<file path="config.mk">
export PLATFORM = asap7
export DESIGN_NAME = peri_bus_fabric_flat
export DESIGN_NICKNAME = d
export VERILOG_FILES = /design/src/rtl/peri_bus_fabric_if.sv /design/src/rtl/peri_bus_fabric.sv /design/src/flat_wrapper.sv
export SDC_FILE = /design/constraint.sdc
export NUM_CORES = 1
export LEC_CHECK = 0
export ABC_AREA = 1
export BUFFER_PORTS_ARGS = -buffer_cell BUFx2_ASAP7_75t_R
export CAP_MARGIN = 0
export CORE_ASPECT_RATIO = 2
export CORE_UTILIZATION = 50
export CORNER = TC
export CTS_CLUSTER_DIAMETER = 5
export DETAILED_ROUTE_END_ITERATION = 10
export GPL_ROUTABILITY_DRIVEN = 0
export PLACE_DENSITY = 0.77
export SYNTH_ARGS = -nofsm -noshare
export SYNTH_HDL_FRONTEND = slang
export SYNTH_SLANG_ARGS = --single-unit
</file>
<file path="constraint.sdc">
# times in ps, capacitances in fF
create_clock -name clk -period 480 [get_ports clk]
set_clock_uncertainty 5 [all_clocks]
set_input_delay 48 -clock clk [delete_from_list [all_inputs] [get_ports clk]]
set_output_delay 48 -clock clk [all_outputs]
set_load 2 [all_outputs]
</file>
<file path="src/rtl/peri_bus_fabric_if.sv">
// CPU-side request/ack handshake and peripheral strobe bus of the fabric.
// The slave modport is the fabric's view; the master modport drives CPU and slave returns.
interface peri_bus_fabric_if #(
  parameter int unsigned NUM_SLV = 2
);
  logic [7:0]           cpu_status;
  logic [7:0]           cpu_addr;
  logic [7:0]           cpu_wdata;
  logic                 cpu_wr_en;
  logic                 cpu_rd_en;
  logic [7:0]           cpu_rdata;
  logic                 cpu_ack;
  logic [7:0]           s_addr;
  logic [7:0]           s_wdata;
  logic [NUM_SLV-1:0]   s_wr_en;
  logic [NUM_SLV-1:0]   s_rd_en;
  logic [8*NUM_SLV-1:0] s_rdata;
  logic [NUM_SLV-1:0]   s_ready;

  modport slave (
    input  cpu_status, cpu_addr, cpu_wdata, cpu_wr_en, cpu_rd_en, s_rdata, s_ready,
    output cpu_rdata, cpu_ack, s_addr, s_wdata, s_wr_en, s_rd_en
  );

  modport master (
    output cpu_status, cpu_addr, cpu_wdata, cpu_wr_en, cpu_rd_en, s_rdata, s_ready,
    input  cpu_rdata, cpu_ack, s_addr, s_wdata, s_wr_en, s_rd_en
  );
endinterface

</file>
<file path="src/rtl/peri_bus_fabric.sv">
// Peripheral bus fabric: internal RAM window, BASE/MASK decoded slave slots with wait
// states and timeout, and an error status/address register pair.
module peri_bus_fabric #(
  parameter int unsigned            NUM_SLV   = 2,
  parameter logic [8*NUM_SLV-1:0]   SLV_BASE  = {8'h84, 8'h80},
  parameter logic [8*NUM_SLV-1:0]   SLV_MASK  = {8'hFC, 8'hFC},
  parameter int unsigned            RAM_DEPTH = 128,
  parameter int unsigned            TIMEOUT   = 15,
  parameter logic [7:0]             ERR_ADDR  = 8'hFF
) (
  input logic             clk,
  input logic             reset_n,
  peri_bus_fabric_if.slave bus
);
  localparam int unsigned AW        = (RAM_DEPTH > 1) ? $clog2(RAM_DEPTH) : 1;
  localparam logic [8:0]  RAM_TOP   = 9'(RAM_DEPTH);
  localparam logic [7:0]  ERR_ADDR1 = ERR_ADDR - 8'd1;
  localparam logic [7:0]  TO_LAST   = 8'(TIMEOUT - 1);

  typedef enum logic [2:0] {S_IDLE, S_RAM, S_STROBE, S_WAIT, S_ERRACC, S_DONE} state_t;

  state_t             state_q, state_d;
  logic [7:0]         addr_q, wdata_q, rdata_q, cnt_q, err_addr_q;
  logic               wr_q;
  logic [1:0]         err_stat_q;
  logic [NUM_SLV-1:0] sel_q, hit;
  logic               hit_any, req, is_ram, is_err, slv_ready;
  logic [7:0]         slv_rdata;
  logic [7:0]         mem [RAM_DEPTH];

  assign req    = bus.cpu_rd_en | bus.cpu_wr_en;
  assign is_ram = {1'b0, bus.cpu_addr} < RAM_TOP;
  assign is_err = (bus.cpu_addr == ERR_ADDR) || (bus.cpu_addr == ERR_ADDR1);

  // Lowest-index matching slot wins when regions overlap
  always_comb begin
    hit     = '0;
    hit_any = 1'b0;
    for (int unsigned i = 0; i < NUM_SLV; i++) begin
      if (!hit_any && ((bus.cpu_addr & SLV_MASK[8*i +: 8]) == SLV_BASE[8*i +: 8])) begin
        hit[i]  = 1'b1;
        hit_any = 1'b1;
      end
    end
  end

  always_comb begin
    slv_rdata = '0;
    for (int unsigned i = 0; i < NUM_SLV; i++) begin
      if (sel_q[i]) slv_rdata = slv_rdata | bus.s_rdata[8*i +: 8];
    end
    slv_ready = |(bus.s_ready & sel_q);
  end

  always_ff @(posedge clk or negedge reset_n) begin
    if (!reset_n) state_q <= S_IDLE;
    else          state_q <= state_d;
  end

  always_comb begin
    state_d = state_q;
    case (state_q)
      S_IDLE:   if (req) begin
                  if (is_ram)       state_d = S_RAM;
                  else if (is_err)  state_d = S_ERRACC;
                  else if (hit_any) state_d = S_STROBE;
                  else              state_d = S_ERRACC;
                end
      S_RAM:    state_d = S_DONE;
      S_STROBE: state_d = slv_ready ? S_DONE : S_WAIT;
      S_WAIT:   if (slv_ready || cnt_q == TO_LAST) state_d = S_DONE;
      S_ERRACC: state_d = S_DONE;
      S_DONE:   state_d = S_IDLE;
      default:  state_d = S_IDLE;
    endcase
  end

  always_comb begin
    bus.cpu_ack   = (state_q == S_DONE);
    bus.cpu_rdata = rdata_q;
    bus.s_addr    = addr_q;
    bus.s_wdata   = wdata_q;
    bus.s_wr_en   = '0;
    bus.s_rd_en   = '0;
    if (state_q == S_STROBE) begin
      if (wr_q) bus.s_wr_en = sel_q;
      else      bus.s_rd_en = sel_q;
    end
  end

  always_ff @(posedge clk or negedge reset_n) begin
    if (!reset_n) begin
      addr_q     <= '0;
      wdata_q    <= '0;
      rdata_q    <= '0;
      cnt_q      <= '0;
      err_addr_q <= '0;
      err_stat_q <= '0;
      wr_q       <= 1'b0;
      sel_q      <= '0;
    end else begin
      case (state_q)
        S_IDLE: if (req) begin
          addr_q  <= bus.cpu_addr;
          wdata_q <= bus.cpu_wdata;
          wr_q    <= bus.cpu_wr_en;
          sel_q   <= hit;
          cnt_q   <= '0;
        end
        S_RAM:    rdata_q <= wr_q ? 8'h00 : mem[addr_q[AW-1:0]];
        S_STROBE: begin
          cnt_q <= '0;
          if (slv_ready) rdata_q <= wr_q ? 8'h00 : slv_rdata;
        end
        S_WAIT: begin
          if (slv_ready) begin
            rdata_q <= wr_q ? 8'h00 : slv_rdata;
          end else if (cnt_q == TO_LAST) begin
            rdata_q       <= wr_q ? 8'h00 : 8'hEE;
            err_stat_q[0] <= 1'b1;
            err_addr_q    <= addr_q;
          end else begin
            cnt_q <= cnt_q + 8'd1;
          end
        end
        S_ERRACC: begin
          if (addr_q == ERR_ADDR) begin
            rdata_q <= wr_q ? 8'h00 : {6'b0, err_stat_q};
            if (wr_q) err_stat_q <= err_stat_q & ~wdata_q[1:0];
          end else if (addr_q == ERR_ADDR1) begin
            rdata_q <= wr_q ? 8'h00 : err_addr_q;
          end else begin
            rdata_q       <= 8'h00;
            err_stat_q[1] <= 1'b1;
            err_addr_q    <= addr_q;
          end
        end
        default: ;
      endcase
    end
  end

  // RAM write lands on the latch edge so the following RAM cycle can already read it back
  always_ff @(posedge clk) begin
    if (state_q == S_IDLE && req && is_ram && bus.cpu_wr_en && bus.cpu_addr != 8'h00)
      mem[bus.cpu_addr[AW-1:0]] <= bus.cpu_wdata;
    mem[0] <= bus.cpu_status;
  end
endmodule
</file>
<file path="src/flat_wrapper.sv">
// flat-port wrapper written by rule: the top's interface ports become plain ports
module peri_bus_fabric_flat 
#(
  parameter int unsigned            NUM_SLV   = 2,
  parameter logic [8*NUM_SLV-1:0]   SLV_BASE  = {8'h84, 8'h80},
  parameter logic [8*NUM_SLV-1:0]   SLV_MASK  = {8'hFC, 8'hFC},
  parameter int unsigned            RAM_DEPTH = 128,
  parameter int unsigned            TIMEOUT   = 15,
  parameter logic [7:0]             ERR_ADDR  = 8'hFF
)
  (clk, reset_n, bus_cpu_status, bus_cpu_addr, bus_cpu_wdata, bus_cpu_wr_en, bus_cpu_rd_en, bus_s_rdata, bus_s_ready, bus_cpu_rdata, bus_cpu_ack, bus_s_addr, bus_s_wdata, bus_s_wr_en, bus_s_rd_en);
  peri_bus_fabric_if #(.NUM_SLV(NUM_SLV)) bus_i ();
  input logic clk;
  input logic reset_n;
  input wire logic [$bits(bus_i.cpu_status)-1:0] bus_cpu_status;
  input wire logic [$bits(bus_i.cpu_addr)-1:0] bus_cpu_addr;
  input wire logic [$bits(bus_i.cpu_wdata)-1:0] bus_cpu_wdata;
  input wire logic [$bits(bus_i.cpu_wr_en)-1:0] bus_cpu_wr_en;
  input wire logic [$bits(bus_i.cpu_rd_en)-1:0] bus_cpu_rd_en;
  input wire logic [$bits(bus_i.s_rdata)-1:0] bus_s_rdata;
  input wire logic [$bits(bus_i.s_ready)-1:0] bus_s_ready;
  output wire logic [$bits(bus_i.cpu_rdata)-1:0] bus_cpu_rdata;
  output wire logic [$bits(bus_i.cpu_ack)-1:0] bus_cpu_ack;
  output wire logic [$bits(bus_i.s_addr)-1:0] bus_s_addr;
  output wire logic [$bits(bus_i.s_wdata)-1:0] bus_s_wdata;
  output wire logic [$bits(bus_i.s_wr_en)-1:0] bus_s_wr_en;
  output wire logic [$bits(bus_i.s_rd_en)-1:0] bus_s_rd_en;
  assign bus_i.cpu_status = bus_cpu_status;
  assign bus_i.cpu_addr = bus_cpu_addr;
  assign bus_i.cpu_wdata = bus_cpu_wdata;
  assign bus_i.cpu_wr_en = bus_cpu_wr_en;
  assign bus_i.cpu_rd_en = bus_cpu_rd_en;
  assign bus_i.s_rdata = bus_s_rdata;
  assign bus_i.s_ready = bus_s_ready;
  assign bus_cpu_rdata = bus_i.cpu_rdata;
  assign bus_cpu_ack = bus_i.cpu_ack;
  assign bus_s_addr = bus_i.s_addr;
  assign bus_s_wdata = bus_i.s_wdata;
  assign bus_s_wr_en = bus_i.s_wr_en;
  assign bus_s_rd_en = bus_i.s_rd_en;
  peri_bus_fabric #(.NUM_SLV(NUM_SLV), .SLV_BASE(SLV_BASE), .SLV_MASK(SLV_MASK), .RAM_DEPTH(RAM_DEPTH), .TIMEOUT(TIMEOUT), .ERR_ADDR(ERR_ADDR)) u_core (.clk(clk), .reset_n(reset_n), .bus(bus_i));
endmodule
</file>
==> results of run 1 <==
-- worst reg2reg max path: cells and delay by family (launching register included) --
family	cells	stage delay [ps]
flip-flops	1	61
buffers and inverters	2	69
AO/OA/AOI/OAI	5	239
AND/OR/NAND/NOR	4	81
-- area by class of cell --
cell class / count / area share [%]
sequential: 1072 / 38.27
multi-input combinational: 3887 / 46.93
tie: 48 / 0.2536
timing repair buffer: 360 / 3.954
tap: 513 / 1.807
clock inverter: 43 / 1.282
inverter: 636 / 3.406
clock buffer: 83 / 4.100
-- registers in the layout, indices dropped and copies added, names as in the netlist --
signal / count
u_core.bus.cpu_rdata: 8
u_core.cnt_q: 8
u_core.bus.s_wdata: 8
u_core.wr_q: 1
u_core.bus.s_addr: 8
u_core.err_stat_q: 2
u_core.state_q: 3
u_core.err_addr_q: 8
u_core.sel_q: 2
u_core.mem: 1024
-- through the flow --
| stage | area (sq um) | util (%) | hold WS [ps] | std cells | setup slack [ps] |
|---|---|---|---|---|---|
| final | 827.9 | 53.99 | 15.49 | 6642 | 7.581 |
| after global routing | 827.9 | 53.99 | 11.11 | 6642 | 16.35 |
| after CTS | 827.9 | 53.99 | 1.333 | 6642 | 35.35 |
| after detailed placement | 775.9 | 50.61 | 44.08 | 6415 | 34.53 |
| after global placement | 775.9 | 50.61 | 43.45 | 6415 | 42.57 |
| after floorplan | 772.8 | - | 21.84 | 6107 | 113.9 |
-- cell usage in the layout (no fill, tap or decap), types with 48 or more instances in the layout --
cell type and instances:
AO21x1 842, AOI21x1 529, AOI22x1 180, BUFx2 171, BUFx24 75, BUFx3 137, BUFx6f 49, DFFASRHQNx1 48
DFFHQNx1 1024, INVx1 619, NAND2x1 289, NOR2x1 1180, OA21x2 264, OAI21x1 371, TIEHIx1 48
-- routing by layer --
layer / vias to the layer above / global-route usage, % / part of all wire, %
M7: - / 0.1062 / 0.11
M3: 2933 / 30.56 / 56
M2: 28940 / 25.35 / 31
M5: 8 / 3.246 / 3.5
M4: 337 / 1.969 / 9.4
M6: 4 / 0.007228 / 0.027
M1: 19670 / - / -
-- worst min-delay path by stage --
| stage | slack, ps | to |
|---|---|---|
| floorplan | 22 | u_core.bus.cpu_rdata[0]$_DFFE_PN0P_ |
| detailed placement | 44 | u_core.bus.s_wdata[2]$_DFFE_PN0P_ |
| CTS | 1 | u_core.mem[88][5]$_DFFE_PP_ |
| global route | 11 | u_core.bus.s_wdata[2]$_DFFE_PN0P_ |
| global placement | 43 | u_core.bus.s_wdata[4]$_DFFE_PN0P_ |
| finish | 15 | u_core.bus.s_wdata[2]$_DFFE_PN0P_ |
-- cell families after synthesis --
logic type      after synthesis  share of synthesized area (%)
compound gates             2240                          30.99
simple gates               1645                          19.37
buf+inv                    1100                          8.486
flops                      1072                          41.10
xor+xnor                      2                        0.04162
other cells                   1                       0.005675
-- power groups by stage --
| stage | registers [uW] | clock network, uW | logic (uW) |
|---|---|---|---|
| CTS | 3080 | 2830 | 4080 |
| finish | 3080 | 2830 | 4120 |
| floorplan | 3140 | 0 | 3360 |
| global placement | 3160 | 0 | 4030 |
| global route | 3080 | 2910 | 4260 |
| detailed placement | 3170 | 0 | 4050 |
==> metrics.cfg, run 1 <==
[drt]
wl_m3_microns=10350
wl_m4_microns=1746
ant_nets=0
totalWireLength_microns=18500
drcViolationCount=0
route.vias.total=51890
first_pass_iters=4
drt-initial-drc-count=813
vias_per_cell=7.812
wl_per_cell_microns=2.785
wl_m2_microns=5722

[worst_setup_path]
worst_r2r_path_depth=11
cp_max_fo=93
crit_top_cell=NAND2x1
endpoint=u_core.bus.cpu_rdata[5]$_DFFE_PN0P_
cp-end-kind=register
crit_path_top_delay_cell=DFFASRHQNx1
crit_cells=11
crit_family=compound AO/OA/AOI/OAI gates
critPathLaunch=u_core.bus.s_addr[0]$_DFFE_PN0P_
required_ps=558
r2r_setup_slack_ps=8
r2r_end=u_core.bus.cpu_rdata[5]$_DFFE_PN0P_
reg2reg_from=u_core.bus.s_addr[0]$_DFFE_PN0P_
arrival_ps=551
crit_buf_inv=2
cpPeakStageDelay_ps=61
path_cells=BUFx3 -> BUFx10 -> AO21x1 -> AO21x1 -> AOI21x1 -> OAI21x1 -> NAND2x1 -> NAND2x1 -> NAND2x1 -> NAND2x1 -> AOI21x1
startpoint_type=register
worst-setup-path-type=register to register

[layout]
multiInputGateArea_sq_um=388.5
fill_cells=7240
drive_gt1_share_pct=14.34
nets=6120
diodes=0
register_area_sq_um=316.8
area_delta_synth_final_pct=7.408

[synthesis]
synth_seq_cells=1072
syn_avg_cell_area_sq_um=0.1272
synth.most_common_cell=NOR2x1
ys.warnings.count=1
synth_ff_type=DFFHQNx1
syn_area_sq_um=770.8
postSynthCellCount=6060
synth_area_leaders=DFFHQNx1, NOR2x1, AO21x1
ys_seq_area_share_pct=41.10
synthArstFlopShare_pct=4.478
yosys.area.top_type=DFFHQNx1
synth_common_cells=NOR2x1, DFFHQNx1, AO21x1
netlist.area_leader.share_pct=38.74
netlist-cell-type-count=35

[pwr]
power.share.sequential_pct=30.7
clkPwrFrac_pct=28.2
p_comb_share_pct=41.1
switching_share_pct=40.22
power_uw=10030
switchingPower_uw=4035
internal_power_uw=5997
ir_worst_vdd_mv=6.299
power-per-cell-area_nw_per_um2=12120
leakage_uw=0.7419

[placed_design]
place_hpwl_microns=12470
io_buffers=74

[timing]
tightest_slew_ps=354.7
slew_headroom_pct=-10.83
slew_violations=45
rsz0062_at_grt=no
fmax_mhz=2117
finalSetupViolations=0
fin_crit_ps=472.4
period_share_pct=98.42
fin_setup_tns_ps=0
hold_violations=0

[floorplan]
dieHeight_microns=57.52
die-area_sq_um=1712
initial_core_util_pct=50.27
core_sq_um=1533
die_x_microns=29.76
rows=205
ios=75

[global_route]
grt_max_degree=95
grt_pass1_vias=46610
grt_pass1_wl_microns=27200
grtUsageTotal_pct=12.78
overflow=0

[cts]
clk_latency_ps=105
cts_tree=done
htree_levels=3
root_buffer=BUFx16f
clk_pin_slew_ps=17
cts.sinks=1072
cts_setup_buffers=0
post_cts_resized=0
cts_buffers=69
clockBufferDepth=3
ctsHoldBuffers=101

[status]
violations=slew limit
status=finished, violations left

[flow_run]
maxCapViolations=0

[hold_path]
worstHoldPathType=input port to asynchronous set/reset pin

(Power assumes the default switching activity.)
==> inputs of run 2 (changes only) <==
==> constraint.sdc (replaced) <==
# times in ps, capacitances in fF
create_clock -name clk -period 480 [get_ports clk]
set_clock_uncertainty 5 [all_clocks]
set_input_delay 96 -clock clk [delete_from_list [all_inputs] [get_ports clk]]
set_output_delay 96 -clock clk [all_outputs]
set_load 2 [all_outputs]
==> metrics.cfg, run 2 (synthesized netlist as in run 1, its figures left out) <==
[status]
status=completed

[global_route]
grt_pass1_wl_microns=27390  ; +0.69%
overflow=0  ; unchanged
grt_pass1_vias=46130  ; -1.0%
grtUsageTotal_pct=12.90  ; +0.12 points
grt_max_degree=95  ; unchanged

[placed_design]
io_buffers=74  ; unchanged
place_hpwl_microns=12980  ; +4.1%
dp_cells=6435  ; +0.31%

[worst_setup_path]
cp-end-kind=output pin
worst-setup-path-type=register to output pin
startpoint_type=register
cp_max_fo=19  ; -80%
arrival_ps=366  ; -185 ps
required_ps=379  ; -179 ps

[timing]
finalSetupViolations=0  ; unchanged
fmax_mhz=2142  ; +1.2%
slew_violations=0  ; -100%
hold_violations=0  ; unchanged
tightest_slew_ps=284.6  ; -70.05 ps
period_share_pct=97.24  ; -1.2 points
fin_crit_ps=466.8  ; -5.654 ps
hold_ws_ps=18.69  ; +3.194 ps
fin_setup_tns_ps=0  ; unchanged
slew_headroom_pct=11.06  ; +22 points
rsz0062_at_grt=no

[cts]
root_buffer=BUFx16f
htree_levels=3  ; unchanged
cts.sinks=1072  ; unchanged
cts_buffers=74  ; +7.2%
clk_pin_slew_ps=16  ; about the same
clockBufferDepth=3  ; unchanged
cts_tree=done
clk_latency_ps=103  ; -2 ps

[pwr]
leakage_uw=0.7428  ; +0.12%
power-per-cell-area_nw_per_um2=12300  ; +1.5%
ir_worst_vdd_mv=5.133  ; -19%

[floorplan]
dieHeight_microns=57.52  ; unchanged
die_x_microns=29.76  ; unchanged
die-area_sq_um=1712  ; unchanged
initial_core_util_pct=50.27  ; unchanged
ios=75  ; unchanged
rows=205  ; unchanged
core_sq_um=1533  ; unchanged

[layout]
final_cell_mix=NOR2x1, DFFHQNx1, AO21x1, INVx1, AOI21x1
layout.cells.most_common=NOR2x1
diodes=0  ; unchanged
final_cells=6589  ; -0.80%
drive_gt1_share_pct=13.59  ; -0.75 points
regMostFlops=u_core.mem
largest_register_ffs=1024  ; unchanged
nets=6063  ; -0.93%
fill_cells=7238  ; -0.028%
area_delta_synth_final_pct=7.258

[drt]
ant_nets=0  ; unchanged
top_layer=M7
wl_per_cell_microns=2.831  ; +1.7%
first_pass_iters=6  ; +2
wl_m2_microns=5724  ; about the same
vias_per_cell=7.821  ; +0.11%
wl_m3_microns=10430  ; +0.82%
drcViolationCount=0  ; unchanged
totalWireLength_microns=18650  ; +0.84%
drt-initial-drc-count=821  ; +0.98%
route.vias.total=51530  ; -0.68%
wl_m4_microns=1660  ; -4.9%

[hold_path]
worstHoldPathType=input port to register

[flow_run]
maxCapViolations=0  ; unchanged

[run 2: cell count changes in the layout (fill, tap and decap cells not counted), moves of 2 or more]
cell          before  now
INVx5              2    4
BUFx2            171   86
BUFx6f            49   45
CKINVDCx11         4    1
BUFx3            137  166
CKINVDCx12         1    6
BUFx24            75   80
CKINVDCx9p33       0    2
INVx3              6    2
[run 2: stage by stage]
step / total power, uW / setup WS (ps) / instance area [sq um] / utilization, %
floorplan: 6496 / 91.89 / 772.8 / -
global route: 10390 / 1.248 / 826.7 / 53.92
finish: 10170 / 13.23 / 826.7 / 53.92
global placement: 7189 / 8.947 / 777.1 / 50.68
CTS: 10140 / 3.798 / 826.7 / 53.92
detailed placement: 7214 / 5.297 / 777.1 / 50.68
[run 2: routing by layer]
| layer | global-route usage (%) | vias up |
|---|---|---|
| M1 | - | 19560 |
| M2 | 25.45 | 28750 |
| M3 | 30.69 | 2868 |
| M4 | 1.680 | 331 |
| M5 | 3.864 | 11 |
| M6 | 0.007228 | 9 |
| M7 | 0.2863 | - |
[run 2: final cells by class]
type / count / area, sq um / area share, %
Multi-Input combinational cell: 3887 / 388.5 / 47.00
Inverter: 636 / 28.21 / 3.413
Sequential cell: 1072 / 316.8 / 38.32
Tap cell: 513 / 14.96 / 1.809
Clock inverter: 44 / 11.42 / 1.381
Clock buffer: 91 / 36.63 / 4.430
Tie cell: 48 / 2.100 / 0.2540
Timing Repair Buffer: 298 / 28.08 / 3.397
[run 2: final timing paths]
| kind | from | end | slack (ps) | cells after the start |
|---|---|---|---|---|
| min in group asynchronous | reset_n | u_core.bus.s_wdata[3]$_DFFE_PN0P_ | 24 | 1 |
| worst min-delay path | bus_cpu_wdata[7] | u_core.mem[79][7]$_DFFE_PP_ | 19 | 2 |
| max in group asynchronous | reset_n | u_core.cnt_q[2]$_DFFE_PN0P_ | 375 | 1 |
| worst max-delay path | u_core.bus.s_addr[1]$_DFFE_PN0P_ | bus_s_addr[1] | 13 | 3 |
| worst max register to register | u_core.bus.s_addr[1]$_DFFE_PN0P_ | u_core.bus.cpu_rdata[6]$_DFFE_PN0P_ | 24 | 11 |
| worst min register to register | u_core.cnt_q[1]$_DFFE_PN0P_ | u_core.cnt_q[1]$_DFFE_PN0P_ | 58 | 1 |
[run 2: what timing repair did]
action,4_1_cts,5_1_grt
hold buffers,16,0
setup buffers,3,0
resized for setup,0,1
endpoints found under the setup margin,1,1
endpoints found under the hold margin,8,0
[run 2: critical path, stage by stage, from the launching register on]
cell and delay, ps:
DFFASRHQNx1 98, INVx5 54, BUFx3 60, BUFx2 35
[run 2: power breakdown]
group	internal, uW	leakage [uW]	switching, uW
combinational	1340	0.447	2760
sequential	2940	0.227	137
clock	1820	0.0687	1170
==> inputs of run 3 (changes only) <==
Settings changed: CORE_UTILIZATION 50 to 52, PLACE_DENSITY 0.77 to 0.76.
==> metrics.cfg, run 3 (synthesized netlist as in run 1, its figures left out) <==
[status]
status=completed

[worst_setup_path]
startpoint_type=register
r2r_setup_slack_ps=21  ; -3 ps
cp-end-kind=output pin
arrival_ps=363  ; -3 ps
worst-setup-path-type=register to output pin
cp_max_fo=39  ; +20
required_ps=379  ; about the same

[layout]
fill_cells=7086  ; -2.1%
final_cell_mix=NOR2x1, DFFHQNx1, AO21x1, INVx1, AOI21x1
drive_gt1_share_pct=13.31  ; -0.29 points
largest_register_ffs=1024  ; unchanged
diodes=0  ; unchanged
area_delta_synth_final_pct=6.903
layout.cells.most_common=NOR2x1
register_area_sq_um=316.8  ; unchanged
regMostFlops=u_core.mem
multiInputGateArea_sq_um=388.6  ; about the same
nets=6044  ; -0.31%

[timing]
fin_crit_ps=464.2  ; -2.517 ps
slew_headroom_pct=14.85  ; +3.8 points
hold_violations=0  ; unchanged
fmax_mhz=2154  ; +0.54%
finalSetupViolations=0  ; unchanged
period_share_pct=96.72  ; -0.52 points
slew_violations=0  ; unchanged
fin_setup_tns_ps=0  ; unchanged
tightest_slew_ps=272.5  ; -12.13 ps
rsz0062_at_grt=no

[global_route]
overflow=0  ; unchanged
grt_use_m2_pct=26.49  ; +1.0 points
grt_max_degree=165  ; +74%
grt_most_used_layer=M3
gr-usage-m3_pct=30.85  ; +0.16 points
grtUsageTotal_pct=12.98  ; +0.080 points
grtUsagem4_pct=1.794  ; +0.11 points
grt_pass1_wl_microns=26930  ; -1.7%
grt_pass1_vias=45970  ; -0.35%

[cts]
clockBufferDepth=3  ; unchanged
clk_latency_ps=103  ; about the same
cts_buffers=70  ; -5.4%
clk_pin_slew_ps=16  ; about the same
htree_levels=3  ; unchanged
cts.sinks=1072  ; unchanged
cts_tree=done
root_buffer=BUFx16f

[drt]
drt-initial-drc-count=942  ; +15%
wl_m2_microns=5835  ; +1.9%
first_pass_iters=4  ; -2
vias_per_cell=7.838  ; +0.22%
ant_nets=0  ; unchanged
wl_per_cell_microns=2.796  ; -1.2%
totalWireLength_microns=18340  ; -1.7%
drcViolationCount=0  ; unchanged
wl_m4_microns=1616  ; -2.7%
route.vias.total=51410  ; -0.24%
wl_m3_microns=10310  ; -1.2%

[floorplan]
dieHeight_microns=56.45  ; -1.9%
die_x_microns=29.22  ; -1.8%
die-area_sq_um=1650  ; -3.7%
core_sq_um=1474  ; -3.9%
initial_core_util_pct=52.29  ; +2.0 points
rows=201  ; -2.0%
ios=75  ; unchanged

[pwr]
power-per-cell-area_nw_per_um2=12160  ; -1.1%
clkPwrFrac_pct=28.0  ; -1.4 points
ir_worst_vdd_mv=9.098  ; +77%
power_uw=10020  ; -1.5%
power.share.sequential_pct=30.7  ; +0.4 points
leakage_uw=0.7389  ; -0.53%
switching_share_pct=40.14  ; +0.17 points
switchingPower_uw=4023  ; -1.0%
internal_power_uw=5998  ; -1.7%
p_comb_share_pct=41.3  ; +1.0 points

[placed_design]
io_buffers=74  ; unchanged
place_hpwl_microns=12420  ; -4.3%

[hold_path]
worstHoldPathType=input port to register

[flow_run]
maxCapViolations=0  ; unchanged

## run 3: worst max-delay path, stage by stage (launching register included)
cell         delay (ps)
DFFASRHQNx1          92
INVx4                42
BUFx6f               40
BUFx2                45
## run 3: worst paths after layout
check                                                 start  cells past startpoint                             endpoint
max in group asynchronous                           reset_n                      3  u_core.bus.cpu_rdata[6]$_DFFE_PN0P_
setup / recovery           u_core.bus.s_addr[1]$_DFFE_PN0P_                      3                        bus_s_addr[1]
min in group asynchronous                           reset_n                      2    u_core.bus.s_wdata[3]$_DFFE_PN0P_
hold reg to reg                 u_core.cnt_q[1]$_DFFE_PN0P_                      1          u_core.cnt_q[1]$_DFFE_PN0P_
hold / removal                            bus_cpu_status[1]                      2             u_core.mem[0][1]$_DFF_P_
setup reg to reg           u_core.bus.s_addr[0]$_DFFE_PN0P_                     12  u_core.bus.cpu_rdata[7]$_DFFE_PN0P_
## run 3: timing repair
item | 4_1_cts | 5_1_grt
hold endpoints to repair | 15 | 0
setup endpoints to repair | 0 | 8
gates resized for setup | 0 | 2
hold buffers | 15 | 0
setup buffers | 0 | 2
## run 3: layer usage
metal | vias to the layer above | share of wire [%]
M1 | 19520 | -
M2 | 28840 | 32
M3 | 2782 | 56
M4 | 265 | 8.8
M5 | 0 | 3.2
M6 | 0 | 0
M7 | - | 0
## run 3: area by class of cell
| type | instances | area share [%] |
|---|---|---|
| repair buffers | 283 | 3.498 |
| clock inverters | 44 | 1.357 |
| inverters | 636 | 3.424 |
| flip-flops and latches | 1072 | 38.45 |
| tie cells | 48 | 0.2548 |
| clock buffers | 86 | 4.072 |
| well taps | 503 | 1.780 |
| multi-input cells | 3887 | 47.17 |
## run 3: through the flow
step                      hold WS, ps  setup WS, ps  util, %  cell area [sq um]  cells
after detailed placement        58.72         15.83    52.62              775.7   6406
final                           15.23         15.75    55.90              824.0   6559
after global placement          57.22         18.25    52.62              775.7   6406
after floorplan                 55.41         91.89        -              772.8   6107
after global routing            7.744         2.522    55.90              824.0   6559
after CTS                      0.4758         5.129    55.73              821.5   6551
## run 3: power by group through the flow
stage / Combinational (uW) / Clock [uW] / Sequential, uW
after floorplan: 3360 / 0 / 3140
after global placement: 4010 / 0 / 3170
after detailed placement: 4030 / 0 / 3170
after CTS: 4040 / 2810 / 3090
after global routing: 4280 / 2880 / 3080
final: 4140 / 2800 / 3080
